## src/rtl/sdf_stage_ctrl_if.sv

```systemverilog
// Handshake and control bundle for one R2SDF FFT stage sequencer.
//   master : sample source / datapath side (drives in_valid, in_sof)
//   slave  : sdf_stage_ctrl (drives ready, mux selects, twiddle
//            address/enable, output markers and error pulses)
// Signals:
//   in_valid, in_sof      - input sample present / first sample of frame
//   in_ready              - stage accepts samples (low only while draining)
//   bf_sel, feed_zero     - butterfly/bypass select, delay-line zero feed
//   tw_en, tw_addr        - twiddle multiply enable and ROM address
//   out_valid, out_sof,
//   out_eof               - output qualifier and frame/drain markers
//   busy                  - sequencer not idle
//   err_gap, err_sof      - one-cycle framing error pulses
interface sdf_stage_ctrl_if #(
  parameter int TW_AW = 4
);
  logic             in_valid;
  logic             in_sof;
  logic             in_ready;
  logic             bf_sel;
  logic             feed_zero;
  logic             tw_en;
  logic [TW_AW-1:0] tw_addr;
  logic             out_valid;
  logic             out_sof;
  logic             out_eof;
  logic             busy;
  logic             err_gap;
  logic             err_sof;

  modport master (
    output in_valid, in_sof,
    input  in_ready, bf_sel, feed_zero, tw_en, tw_addr,
           out_valid, out_sof, out_eof, busy, err_gap, err_sof
  );

  modport slave (
    input  in_valid, in_sof,
    output in_ready, bf_sel, feed_zero, tw_en, tw_addr,
           out_valid, out_sof, out_eof, busy, err_gap, err_sof
  );
endinterface

```

## src/rtl/sdf_stage_ctrl.sv

```systemverilog
// Sequencer for one radix-2 single-path delay-feedback (DIF) FFT stage
// built around a DELAY-deep delay line that shifts every clock.
// Tracks the sample index within a frame, drives the butterfly/bypass and
// zero-feed muxes plus the twiddle ROM, marks output valid/sof/eof, drains
// the delay line after the last frame and flags framing errors.
// Ports:
//   clk  - clock, rising edge
//   rst  - synchronous active-low reset
//   bus  - sdf_stage_ctrl_if slave modport (handshake and control outputs)
module sdf_stage_ctrl #(
  parameter int DELAY   = 4,
  parameter int N       = 16,
  parameter int TW_AW   = 4,
  parameter int TW_STEP = 2
) (
  input  logic           clk,
  input  logic           rst,
  sdf_stage_ctrl_if.slave bus
);

  localparam int LOG2D = $clog2(DELAY);
  localparam int LOG2N = $clog2(N);
  localparam int PW    = TW_AW + LOG2D;

  typedef enum logic [1:0] {
    IDLE  = 2'd0,
    RUN   = 2'd1,
    DRAIN = 2'd2
  } state_t;

  state_t           state_q, state_d;
  logic [LOG2N-1:0] cnt_q, cnt_d;
  logic [LOG2D-1:0] drn_q, drn_d;
  logic             have_prev_q, have_prev_d;
  logic             err_gap_q, err_gap_d;
  logic             err_sof_q, err_sof_d;

  logic             ph;
  logic [LOG2D-1:0] k;
  logic             accept;
  logic [LOG2D-1:0] tw_idx;

  assign ph = cnt_q[LOG2D];
  assign k  = cnt_q[LOG2D-1:0];

  always_ff @(posedge clk) begin
    if (!rst) begin
      state_q     <= IDLE;
      cnt_q       <= '0;
      drn_q       <= '0;
      have_prev_q <= 1'b0;
      err_gap_q   <= 1'b0;
      err_sof_q   <= 1'b0;
    end else begin
      state_q     <= state_d;
      cnt_q       <= cnt_d;
      drn_q       <= drn_d;
      have_prev_q <= have_prev_d;
      err_gap_q   <= err_gap_d;
      err_sof_q   <= err_sof_d;
    end
  end

  always_comb begin
    state_d       = state_q;
    cnt_d         = cnt_q;
    drn_d         = drn_q;
    have_prev_d   = have_prev_q;
    err_gap_d     = 1'b0;
    err_sof_d     = 1'b0;
    accept        = 1'b0;
    tw_idx        = '0;

    bus.in_ready  = 1'b1;
    bus.bf_sel    = 1'b0;
    bus.feed_zero = 1'b1;
    bus.tw_en     = 1'b0;
    bus.out_valid = 1'b0;
    bus.out_sof   = 1'b0;
    bus.out_eof   = 1'b0;
    bus.busy      = (state_q != IDLE);

    unique case (state_q)
      IDLE: begin
        if (bus.in_valid) begin
          if (bus.in_sof) begin
            accept  = 1'b1;
            state_d = RUN;
          end else begin
            err_sof_d = 1'b1;
          end
        end
      end

      RUN: begin
        if (cnt_q != '0) begin
          if (bus.in_valid) begin
            accept    = 1'b1;
            err_sof_d = bus.in_sof;
          end else begin
            err_gap_d   = 1'b1;
            state_d     = IDLE;
            cnt_d       = '0;
            have_prev_d = 1'b0;
          end
        end else if (bus.in_valid && bus.in_sof) begin
          accept = 1'b1;
        end else begin
          // Frame boundary without a follow-on frame: this cycle already
          // presents drain slot 0 so the output stream stays contiguous;
          // the DRAIN state then covers slots 1..DELAY-1.
          err_sof_d     = bus.in_valid;
          state_d       = DRAIN;
          drn_d         = LOG2D'(1);
          bus.in_ready  = 1'b0;
          bus.tw_en     = 1'b1;
          bus.out_valid = 1'b1;
        end
      end

      DRAIN: begin
        bus.in_ready  = 1'b0;
        bus.tw_en     = 1'b1;
        bus.out_valid = 1'b1;
        tw_idx        = drn_q;
        if (drn_q == LOG2D'(DELAY - 1)) begin
          bus.out_eof = 1'b1;
          state_d     = IDLE;
          drn_d       = '0;
          have_prev_d = 1'b0;
        end else begin
          drn_d = drn_q + LOG2D'(1);
        end
      end

      default: begin
        state_d = IDLE;
      end
    endcase

    if (accept) begin
      cnt_d         = cnt_q + LOG2N'(1);
      bus.feed_zero = 1'b0;
      bus.bf_sel    = ph;
      bus.tw_en     = !ph && have_prev_q;
      tw_idx        = (!ph && have_prev_q) ? k : '0;
      bus.out_valid = ph || have_prev_q;
      bus.out_sof   = (cnt_q == LOG2N'(DELAY));
      if (ph) begin
        have_prev_d = 1'b1;
      end
    end

    bus.tw_addr = TW_AW'(PW'(tw_idx) * PW'(TW_STEP));
  end

  assign bus.err_gap = err_gap_q;
  assign bus.err_sof = err_sof_q;

endmodule

```

## src/flat_wrapper.sv

```systemverilog
// flat-port wrapper written by rule: the top's interface ports become plain ports
module sdf_stage_ctrl_flat 
#(
  parameter int DELAY   = 4,
  parameter int N       = 16,
  parameter int TW_AW   = 4,
  parameter int TW_STEP = 2
)
  (clk, rst, bus_in_valid, bus_in_sof, bus_in_ready, bus_bf_sel, bus_feed_zero, bus_tw_en, bus_tw_addr, bus_out_valid, bus_out_sof, bus_out_eof, bus_busy, bus_err_gap, bus_err_sof);
  sdf_stage_ctrl_if #(.TW_AW(TW_AW)) bus_i ();
  input  logic clk;
  input  logic rst;
  input wire logic [$bits(bus_i.in_valid)-1:0] bus_in_valid;
  input wire logic [$bits(bus_i.in_sof)-1:0] bus_in_sof;
  output wire logic [$bits(bus_i.in_ready)-1:0] bus_in_ready;
  output wire logic [$bits(bus_i.bf_sel)-1:0] bus_bf_sel;
  output wire logic [$bits(bus_i.feed_zero)-1:0] bus_feed_zero;
  output wire logic [$bits(bus_i.tw_en)-1:0] bus_tw_en;
  output wire logic [$bits(bus_i.tw_addr)-1:0] bus_tw_addr;
  output wire logic [$bits(bus_i.out_valid)-1:0] bus_out_valid;
  output wire logic [$bits(bus_i.out_sof)-1:0] bus_out_sof;
  output wire logic [$bits(bus_i.out_eof)-1:0] bus_out_eof;
  output wire logic [$bits(bus_i.busy)-1:0] bus_busy;
  output wire logic [$bits(bus_i.err_gap)-1:0] bus_err_gap;
  output wire logic [$bits(bus_i.err_sof)-1:0] bus_err_sof;
  assign bus_i.in_valid = bus_in_valid;
  assign bus_i.in_sof = bus_in_sof;
  assign bus_in_ready = bus_i.in_ready;
  assign bus_bf_sel = bus_i.bf_sel;
  assign bus_feed_zero = bus_i.feed_zero;
  assign bus_tw_en = bus_i.tw_en;
  assign bus_tw_addr = bus_i.tw_addr;
  assign bus_out_valid = bus_i.out_valid;
  assign bus_out_sof = bus_i.out_sof;
  assign bus_out_eof = bus_i.out_eof;
  assign bus_busy = bus_i.busy;
  assign bus_err_gap = bus_i.err_gap;
  assign bus_err_sof = bus_i.err_sof;
  sdf_stage_ctrl #(.DELAY(DELAY), .N(N), .TW_AW(TW_AW), .TW_STEP(TW_STEP)) u_core (.clk(clk), .rst(rst), .bus(bus_i));
endmodule
```

## config.mk

```make
export PLATFORM = ihp-sg13g2
export DESIGN_NAME = sdf_stage_ctrl_flat
export DESIGN_NICKNAME = d
export VERILOG_FILES = /design/src/rtl/sdf_stage_ctrl_if.sv /design/src/rtl/sdf_stage_ctrl.sv /design/src/flat_wrapper.sv
export SDC_FILE = /design/constraint.sdc
export NUM_CORES = 1
export LEC_CHECK = 0
export ABC_AREA = 1
export BUFFER_PORTS_ARGS = -buffer_cell sg13g2_buf_1
export CORE_AREA = 24 24 87 90
export CTS_CLUSTER_SIZE = 5
export DETAILED_ROUTE_END_ITERATION = 8
export DIE_AREA = 0 0 111 114
export GPL_ROUTABILITY_DRIVEN = 0
export PLACE_DENSITY = 0.5
export SYNTH_ARGS = -nofsm -noshare
export SYNTH_HDL_FRONTEND = slang
export SYNTH_SLANG_ARGS = --single-unit
```

## constraint.sdc

```tcl
create_clock -name clk -period 1 [get_ports clk]
set_input_delay 0.2 -clock clk [delete_from_list [all_inputs] [get_ports clk]]
set_output_delay 0.2 -clock clk [all_outputs]
set_load 0.02 [all_outputs]
```

=== Word level (Yosys, flattened, before mapping) ===
Cells that the tools add are included.

* Add/sub/neg operators: 2
* Equality and inequality tests: 12
* Multiplexer cells: 49
* Reduce and logical (&&, ||, !) cells: 14

{| class="wikitable"
|+ Operators by type and width
! operator !! number
|-
| 1-bit two-way mux || 26
|-
| 2-bit two-way mux || 12
|-
| 4-bit two-way mux || 4
|-
| 1-bit one-hot mux with 2 select lines || 5
|-
| 3-bit AND reduction || 3
|-
| 2-bit inequality test (second input constant) || 4
|-
| 2-bit nonzero test || 4
|-
| 2-bit one-hot mux with 3 select lines || 1
|-
| 5-bit AND reduction || 1
|-
| 4-bit by 1-bit adder with 4-bit output (second input constant) || 1
|-
| 2-bit == test (second input constant) || 2
|-
| 4-bit by 3-bit == test with 1-bit output (second input constant) || 1
|-
| 2-bit by 1-bit inequality test with 1-bit output (second input constant) || 2
|-
| 2-bit one-hot mux with 2 select lines || 1
|-
| 4-bit nonzero test || 1
|-
| 3-bit by 2-bit inequality test with 1-bit output (second input constant) || 1
|-
| 3-bit inequality test (second input constant) || 1
|-
| 2-bit by 1-bit adder with 2-bit output (second input constant) || 1
|-
| 2-bit by 1-bit == test with 1-bit output (second input constant) || 1
|-
| 1-bit logical AND || 2
|-
| 2-bit logical NOT || 1
|-
| 1-bit logical NOT || 1
|-
| 1-bit logical OR || 1
|}

* Register bits: 11
* Input bits: 4
* Logic and storage cells: 83

=== Depth between registers and ports, before layout ===
Gate-level depths: netlist of the first run.

* Word-level depth: 6
* Mapped depth: 8
* Mapped depth without buffers: 8

=== Least setup slack after synthesis of the first run ===
OpenSTA, ideal clock, no wires.

* Kind: register -> output
* From: register u_core.state_q[0]
* To: output bus_out_sof
* Arrival time: 918 ps
* Data required time: 800 ps
* Path slack: -118 ps
* Stages on the path, launching flop included: 8
* Cells stage by stage: dfrbpq_1 -> nor2_1 -> inv_1 -> nor2_1 -> nand2_1 -> nand2_2 -> nand2_2 -> nor3_1

* Longest elaborated chain between the ends: 3
* Elaborated cells between the ends (all ways): 4

{| class="wikitable"
|+ Ends and longest elaborated chain
! element !! line !! source
|-
| from (decl) || sdf_stage_ctrl.sv:31 || <nowiki>state_t state_q, state_d;</nowiki>
|-
| from (signal assigned) || sdf_stage_ctrl.sv:55 || <nowiki>state_q <= state_d;</nowiki>
|-
| 2-bit by 1-bit == test with 1-bit output / 2-bit logical NOT (equally long branches) || sdf_stage_ctrl.sv:83 || <nowiki>unique case (state_q)</nowiki>
|-
| 1-bit one-hot mux with 2 select lines * || sdf_stage_ctrl.sv:83 ||
|-
| 1-bit two-way mux * || sdf_stage_ctrl.sv:141 || <nowiki>if (accept) begin</nowiki>
|-
| to (decl) || flat_wrapper.sv:21 || <nowiki>output wire logic [$bits(bus_i.out_sof)-1:0] bus_out_sof;</nowiki>
|}

Every way passes the cells marked *; elsewhere a longest branch is shown, timed or not.

=== Worst setup path in the final report of the first run ===
* From: register u_core.cnt_q[0]
* To: output bus_feed_zero

* Longest elaborated chain between the ends: 4

{| class="wikitable"
|+ Ends and longest elaborated chain
! element !! line !! source
|-
| from (decl) || sdf_stage_ctrl.sv:32 || <nowiki>logic [LOG2N-1:0] cnt_q, cnt_d;</nowiki>
|-
| from (signal assigned) || sdf_stage_ctrl.sv:56 || <nowiki>cnt_q <= cnt_d;</nowiki>
|-
| 4-bit nonzero test || sdf_stage_ctrl.sv:96 || <nowiki>if (cnt_q != '0) begin</nowiki>
|-
| 1-bit two-way mux || sdf_stage_ctrl.sv:96 ||
|-
| 1-bit one-hot mux with 2 select lines || sdf_stage_ctrl.sv:83 ||
|-
| 1-bit two-way mux || sdf_stage_ctrl.sv:141 ||
|-
| to (decl) || flat_wrapper.sv:17 || <nowiki>output wire logic [$bits(bus_i.feed_zero)-1:0] bus_feed_zero;</nowiki>
|}

Every way passes these cells.

==> results of run 1 <==
## critical path, stage by stage (launching register included)
cell and delay (ns):
dfrbpq_2 0.21, nor2_2 0.07, nand4_1 0.15, nand2_2 0.07
nand2_2 0.10, buf_1 0.10, buf_8 0.08, inv_4 0.03
buf_8 0.07
## final cells by class
cell class,instances,area share
repair buffers,58,0.288
clock buffers,3,0.0141
tie cells,13,0.0490
clock inverters,1,0.00283
multi-input cells,62,0.312
flip-flops and latches,11,0.284
inverters,15,0.0500
## placed cells by master, fill, tap and decap left out
master,count
nor3_2,2
buf_8,7
xnor2_1,1
inv_4,1
nor3_1,1
nand3_1,2
tiehi,11
tielo,2
inv_1,10
nand4_1,5
a22oi_1,1
dfrbpq_1,7
nor2_2,8
buf_1,40
a21oi_2,2
nor2_1,7
buf_2,14
o21ai_1,5
nor2b_1,1
dfrbpq_2,4
nand2_2,9
nand2_1,12
inv_2,5
a21oi_1,6
## kinds of logic (layout without fill, tap and decap cells)
kind of cell / Yosys count / in the layout / synth area share
flops: 11 / 11 / 0.454
compound gates: 14 / 14 / 0.113
buf+inv: 17 / 77 / 0.0841
xor+xnor: 1 / 1 / 0.0122
simple gates: 47 / 47 / 0.324
other cells: 2 / 13 / 0.0122
## layer usage
layer / GRT usage / share of wire
Metal3: 0.0551 / 0.44
Metal2: 0.0949 / 0.54
Metal4: 0.000771 / 0.018
Metal5: 0 / 0
## flip-flops by register name, summed over array words and instances, names as in the netlist
signal / flops
u_core.drn_q: 2
u_core.state_q: 2
u_core.cnt_q: 4
u_core.have_prev_q: 1
u_core.bus.err_gap: 1
u_core.bus.err_sof: 1
## power breakdown
part | switching, W | total, W | internal [W]
Sequential | 0.00000722 | 0.000620 | 0.000613
Clock | 0.0000940 | 0.000157 | 0.0000630
Combinational | 0.000102 | 0.000196 | 0.0000936
Total | 0.000203 | 0.000973 | 0.000769
## worst paths after layout
| check | startpoint | to | slack (ns) | depth (start not counted) |
|---|---|---|---|---|
| setup reg to reg | u_core.cnt_q[0] | u_core.cnt_q[0] | -0.11 | 10 |
| hold reg to reg | u_core.drn_q[0] | u_core.drn_q[0] | 0.34 | 2 |
| hold / removal | rst | u_core.cnt_q[0] | 0.21 | 3 |
| setup / recovery | u_core.cnt_q[0] | bus_feed_zero | -0.26 | 8 |
## stage by stage
step,setup TNS [ns],std cells,hold WS (ns),worst slack (ns)
final,-2.07,163,0.215,-0.264
after global routing,-3.13,163,0.219,-0.332
after CTS,-2.30,176,0.217,-0.210
after detailed placement,-0.627,146,0.314,-0.104
after global placement,-0.585,146,0.311,-0.0891
after floorplan,-0.0325,103,0.259,-0.0226
## timing repair
| action | in CTS | in global routing |
|---|---|---|
| setup buffers | 26 | 6 |
| resized for setup | 26 | 16 |
| pin swaps | 6 | 16 |
| setup endpoints to repair | 10 | 17 |
==> key figures, run 1 <==
Outcome
  – Status: complete, but fails checks
  – Failing checks: negative setup slack

Synth
  – Mapped cell area: about 1200 um2
  – Post-synth top cells: nand2_1 (18), nor2_1 (14), inv_1 (13)
  – Share of the synthesized area in the top cell type: 0.454
  – Synth Register Bits: 11
  – Most numerous cell in the Yosys netlist: nand2_1
  – Total of warnings raised by yosys: 1
  – Main synth FF type: dfrbpq_1
  – Syn avg cell area: around 13 um2
  – Largest cells by area after synthesis: dfrbpq_1 (45%), nand2_1 (11%), nor2_1 (8.6%)
  – Cells after Synth: just over 90
  – Synth cell types: 19
  – Sequential area share after synthesis: 0.454
  – Cell taking the most area after synthesis: dfrbpq_1

Placed design
  – HPWL after DPL: between 2000 and 2500 um
  – Port buffer count: 15
  – Placed cell area: 1610 um2

STA
  – Slew headroom: 0.938
  – Final setup viols: 13
  – Final Hold Fails: 0
  – Pins over their fanout limit: 0
  – Pins Over Slew Limit: 0
  – Final period utilization: 1.26
  – Clk_skew: 0.00444 ns
  – Post-route setup slack: -0.264 ns
  – Unrepaired setup endpoints after global routing: yes
  – Worst Tran Pin Value: 0.155 ns
  – Tmin final: 1.26 ns
  – Fmax: between 0.7 and 0.8 GHz

Global routing
  – First-pass GRT wire length: ~5000 um
  – Pin count of the biggest net entering global routing: 7
  – Total Routing Usage GR: 0.0363
  – Initial antenna violation count: 0
  – Grt ovf: 0
  – Vias in the first global route: approximately 850

Clock network
  – TritonCTS clock tree: done
  – Clock Tree Root: buf_2
  – CTS sink count: 11
  – Hold Buf Count CTS: 0
  – Worst skew pair latency: ~0.17 ns
  – Max clock buf depth: 2
  – CTS clock-pin slew for the worst setup and hold paths: 0.07 ns
  – Num CTS Buffers: 3
  – Max H-tree Level: 1

Cells and area
  – FF/Latch Area: 546 um2
  – # fillers: around 250
  – Layout cell share with drive strength beyond 1: 0.319
  – Area of the multi-input gates: ~600 um2
  – Area Overhead vs Synth: 62.2%
  – Post-layout instance area: around 1900 um2
  – # nets final: 168
  – Final core area utilization: 0.506
  – Antenna cells: 0

Routing
  – # DRC: 0
  – Wire length per cell: around 18 um
  – Drt pass-1 iters: 4
  – DR vias/cell: 4.59
  – Initial DRC Count: 55
  – Via Count: about 750
  – DRT Wirelength: around 2900 um
  – Metal2 WL: 1540 um
  – Metal4 WL: approximately 52 um
  – Final antenna-violating net count: 0
  – WL Metal3: 1270 um

Setup path
  – WS Path Type: reg2out
  – CP Data Arrival Time: between 1 and 1.5 ns
  – Crit end category: output port
  – Worst setup SP type: flip-flop
  – Worst EP required: roughly 0.80 ns
  – Critical path peak fanout: 6

Floorplan
  – Well Taps: 0
  – CORE AREA: ~3800 um2
  – I/O pins: 18
  – Starting Density: 0.312
  – Rows: 16
  – Chip Width: ~110 um
  – Die H: around 110 um
  – DIE AREA: ~13000 um2

Job
  – Max cap viols: 0

Min path
  – Worst min path class: in2reg

Power and ir drop
  – Leak: 122 nW
  – Peak supply drop: between 0.004 and 0.005 V
  – P per Cell Area: ~500 nW/um2
  – Final Power: between 0.0009 and 0.001 W
No activity file was read; power rests on OpenSTA's default activity.
==> inputs of run 2 (changes only) <==
ABC_AREA = unset   (was 1)
PLACE_DENSITY = 0.51   (was 0.5)
SETUP_SLACK_MARGIN = 0.3   (was unset)
==> key figures, run 2 <==
Power and ir drop
  – Peak supply drop: 0.00231 V (was 0.00424 V)
  – Leak: 121 nW (was 122 nW)
  – Final Power: 0.000992 W (was 0.000973 W)
  – P per Cell Area: 464 nW/um2 (was 505 nW/um2)

Synth
  – Multiplexer share of the synthesized area: 0 (unchanged)
  – Synth Register Bits: 11 (unchanged)
  – Total of warnings raised by yosys: 1 (unchanged)
  – Share of the synthesized area in the top cell type: 0.441 (was 0.454)
  – Main synth FF type: dfrbpq_1 (unchanged)
  – Syn avg cell area: 14.2 um2 (was 12.9 um2)
  – Synth cell types: 26 (was 19)
  – Cells after Synth: 86 (was 92)
  – Share of synthesized cell area in and, or, nand and nor gates: 0.318 (was 0.324)
  – Largest cells by area after synthesis: dfrbpq_1 (44%), o21ai_1 (7.4%), nand2_1 (7.1%) (was dfrbpq_1 (45%), nand2_1 (11%), nor2_1 (8.6%))
  – Post-synth top cells: nand2_1 (12), dfrbpq_1 (11), o21ai_1 (10) (was nand2_1 (18), nor2_1 (14), inv_1 (13))
  – Mapped cell area: 1220 um2 (was 1190 um2)
  – Cell taking the most area after synthesis: dfrbpq_1 (unchanged)
  – XOR/XNOR Fraction of Synth Area: 0.0119 (was 0.0122)
  – Largest family of logic cells by synthesized area: simple AND/OR/NAND/NOR gates (unchanged)
  – Most numerous cell in the Yosys netlist: nand2_1 (unchanged)
  – Sequential area share after synthesis: 0.441 (was 0.454)
  – Post-synthesis compound-gate area fraction: 0.152 (was 0.113)

STA
  – Final setup viols: 15 (was 13)
  – Tmin final: 1.33 ns (was 1.26 ns)
  – Fmax: 0.752 GHz (was 0.791 GHz)
  – Final Hold Fails: 0 (unchanged)
  – Worst Tran Pin Value: 0.143 ns (was 0.155 ns)
  – Final period utilization: 1.33 (was 1.26)
  – Pins Over Slew Limit: 0 (unchanged)
  – Unrepaired setup endpoints after global routing: yes (unchanged)
  – Post-route setup slack: -0.329 ns (was -0.264 ns)
  – Slew headroom: 0.943 (was 0.938)
  – Pins over their fanout limit: 0 (unchanged)
  – Clk_skew: 0.00286 ns (was 0.00444 ns)

Cells and area
  – Antenna cells: 0 (unchanged)
  – Area of the multi-input gates: 640 um2 (was 601 um2)
  – Area Overhead vs Synth: 75.0% (was 62.2%)
  – # fillers: 221 (was 253)
  – Most frequent cells in the layout: buf_1 (40), buf_8 (13), buf_2 (11), tiehi (11), o21ai_1 (10) (was buf_1 (40), buf_2 (14), nand2_1 (12), tiehi (11), inv_1 (10))
  – Largest reg by FF count: u_core.cnt_q (unchanged)
  – # nets final: 168 (unchanged)
  – Commonest non-fill, non-tap cell in the layout: buf_1 (unchanged)
  – Max reg flops: 4 (unchanged)
  – FF/Latch Area: 546 um2 (unchanged)
  – Largest regs: u_core.cnt_q (4), u_core.drn_q (2), u_core.state_q (2) (unchanged)
  – Layout cell share with drive strength beyond 1: 0.294 (was 0.319)
  – Post-layout instance area: 2140 um2 (was 1930 um2)

Routing
  – DR vias/cell: 4.74 (was 4.59)
  – Via Count: 772 (was 748)
  – DRT Wirelength: 3020 um (was 2870 um)
  – Drt pass-1 iters: 4 (unchanged)
  – Initial DRC Count: 38 (was 55)
  – Wire length per cell: 18.5 um (was 17.6 um)
  – Final antenna-violating net count: 0 (unchanged)
  – # DRC: 0 (unchanged)

Min path
  – Worst min path class: in2reg (unchanged)
  – Hold path depth: 2 (was 3)

Global routing
  – Pin count of the biggest net entering global routing: 9 (was 7)
  – Vias in the first global route: 838 (was 847)
  – First-pass GRT wire length: 4920 um (was 5030 um)
  – Grt ovf: 0 (unchanged)
  – Initial antenna violation count: 0 (unchanged)
  – Total Routing Usage GR: 0.0355 (was 0.0363)

Setup path
  – Crit-path cells: nor4_2 -> o21ai_1 -> buf_1 -> buf_1 -> buf_2 -> o21ai_1 -> nand2_2 -> buf_8 (was nor2_2 -> nand4_1 -> nand2_2 -> nand2_2 -> buf_1 -> buf_8 -> inv_4 -> buf_8)
  – WS Path Type: reg2out (unchanged)
  – CP max stage delay: 0.20 ns (was 0.21 ns)
  – Worst EP required: 0.80 ns (about the same)
  – Crit end category: output port (unchanged)
  – CP Data Arrival Time: 1.13 ns (was 1.06 ns)
  – Worst path depth: 8 (unchanged)
  – Critical path's slowest cell: dfrbpq_2 (unchanged)
  – Worst setup SP type: flip-flop (unchanged)
  – Critical path peak fanout: 3 (was 6)
  – Buf/Inv on CP: 4 (unchanged)
  – CP top delay family: buffers and inverters (was simple AND/OR/NAND/NOR gates)
  – R2R cell count: 9 (was 10)

Floorplan
  – I/O pins: 18 (unchanged)
  – CORE AREA: 3800 um2 (unchanged)
  – Die H: 114 um (unchanged)
  – Well Taps: 0 (unchanged)
  – Chip Width: 111 um (unchanged)
  – Starting Density: 0.321 (was 0.312)
  – Rows: 16 (unchanged)
  – DIE AREA: 12700 um2 (unchanged)

Clock network
  – Num CTS Buffers: 3 (unchanged)
  – Worst skew pair latency: 0.17 ns (about the same)
  – Max clock buf depth: 2 (unchanged)
  – CTS sink count: 11 (unchanged)
  – Max H-tree Level: 1 (unchanged)
  – Hold Buf Count CTS: 0 (unchanged)
  – TritonCTS clock tree: done (unchanged)
  – Clock Tree Root: buf_2 (unchanged)
  – CTS clock-pin slew for the worst setup and hold paths: 0.07 ns (about the same)

Outcome
  – Failing checks: negative setup slack (unchanged)
  – Status: complete, but fails checks (unchanged)

Placed design
  – Port buffer count: 15 (unchanged)
  – Placed cell area: 1630 um2 (was 1610 um2)
  – HPWL after DPL: 2190 um (was 2140 um)
  – Place WS: -0.155 ns (was -0.104 ns)

Job
  – Max cap viols: 0 (unchanged)
## run 2: per-stage QoR
step / cells / hold WS (ns) / util / TNS, ns
final: 163 / 0.233 / 0.562 / -2.79
after global routing: 163 / 0.223 / 0.562 / -4.73
after CTS: 160 / 0.220 / 0.526 / -2.54
after detailed placement: 138 / 0.323 / 0.427 / -0.932
after global placement: 138 / 0.321 / 0.427 / -0.885
after floorplan: 97 / 0.282 / - / -0.113
## run 2: final timing paths
kind | startpoint | to | slack, ns
setup / recovery | u_core.cnt_q[0] | bus_out_valid | -0.33
hold / removal | rst | u_core.have_prev_q | 0.23
setup reg to reg | u_core.cnt_q[0] | u_core.cnt_q[2] | -0.18
hold reg to reg | u_core.drn_q[0] | u_core.drn_q[0] | 0.34
## run 2: cell type report
class                      count  area share
clock buffer                   3      0.0127
clock inverter                 1     0.00255
inverter                       9      0.0306
multi-input combinational     61       0.300
sequential                    11       0.256
tie                           13      0.0441
timing repair buffer          65       0.355
## run 2: repair_timing
action	in CTS	in global routing
resized for setup	37	12
setup buffers	18	3
setup endpoints to repair	22	23
pin swaps	13	5
## run 2: cells by family after synthesis
| logic type | after synthesis |
|---|---|
| XOR/XNOR | 1 |
| AND/OR/NAND/NOR | 41 |
| flip-flops | 11 |
| other | 2 |
| AO/OA/AOI/OAI | 19 |
| buffers and inverters | 12 |
## run 2: power by group
part	internal, W	switching (W)	total, W
sequential	0.000610	0.00000493	0.000615
combinational	0.000120	0.0000944	0.000214
clock	0.0000632	0.000100	0.000164
## run 2: per-layer routing
metal | vias to the layer above | wire length, um | part of all wire | track usage
Metal3 | 10 | 1300 | 0.43 | 0.0566
Metal4 | 0 | 48 | 0.016 | 0
Metal1 | 442 | - | - | -
Metal2 | 320 | 1670 | 0.55 | 0.0899
Metal5 | - | 0 | 0 | 0
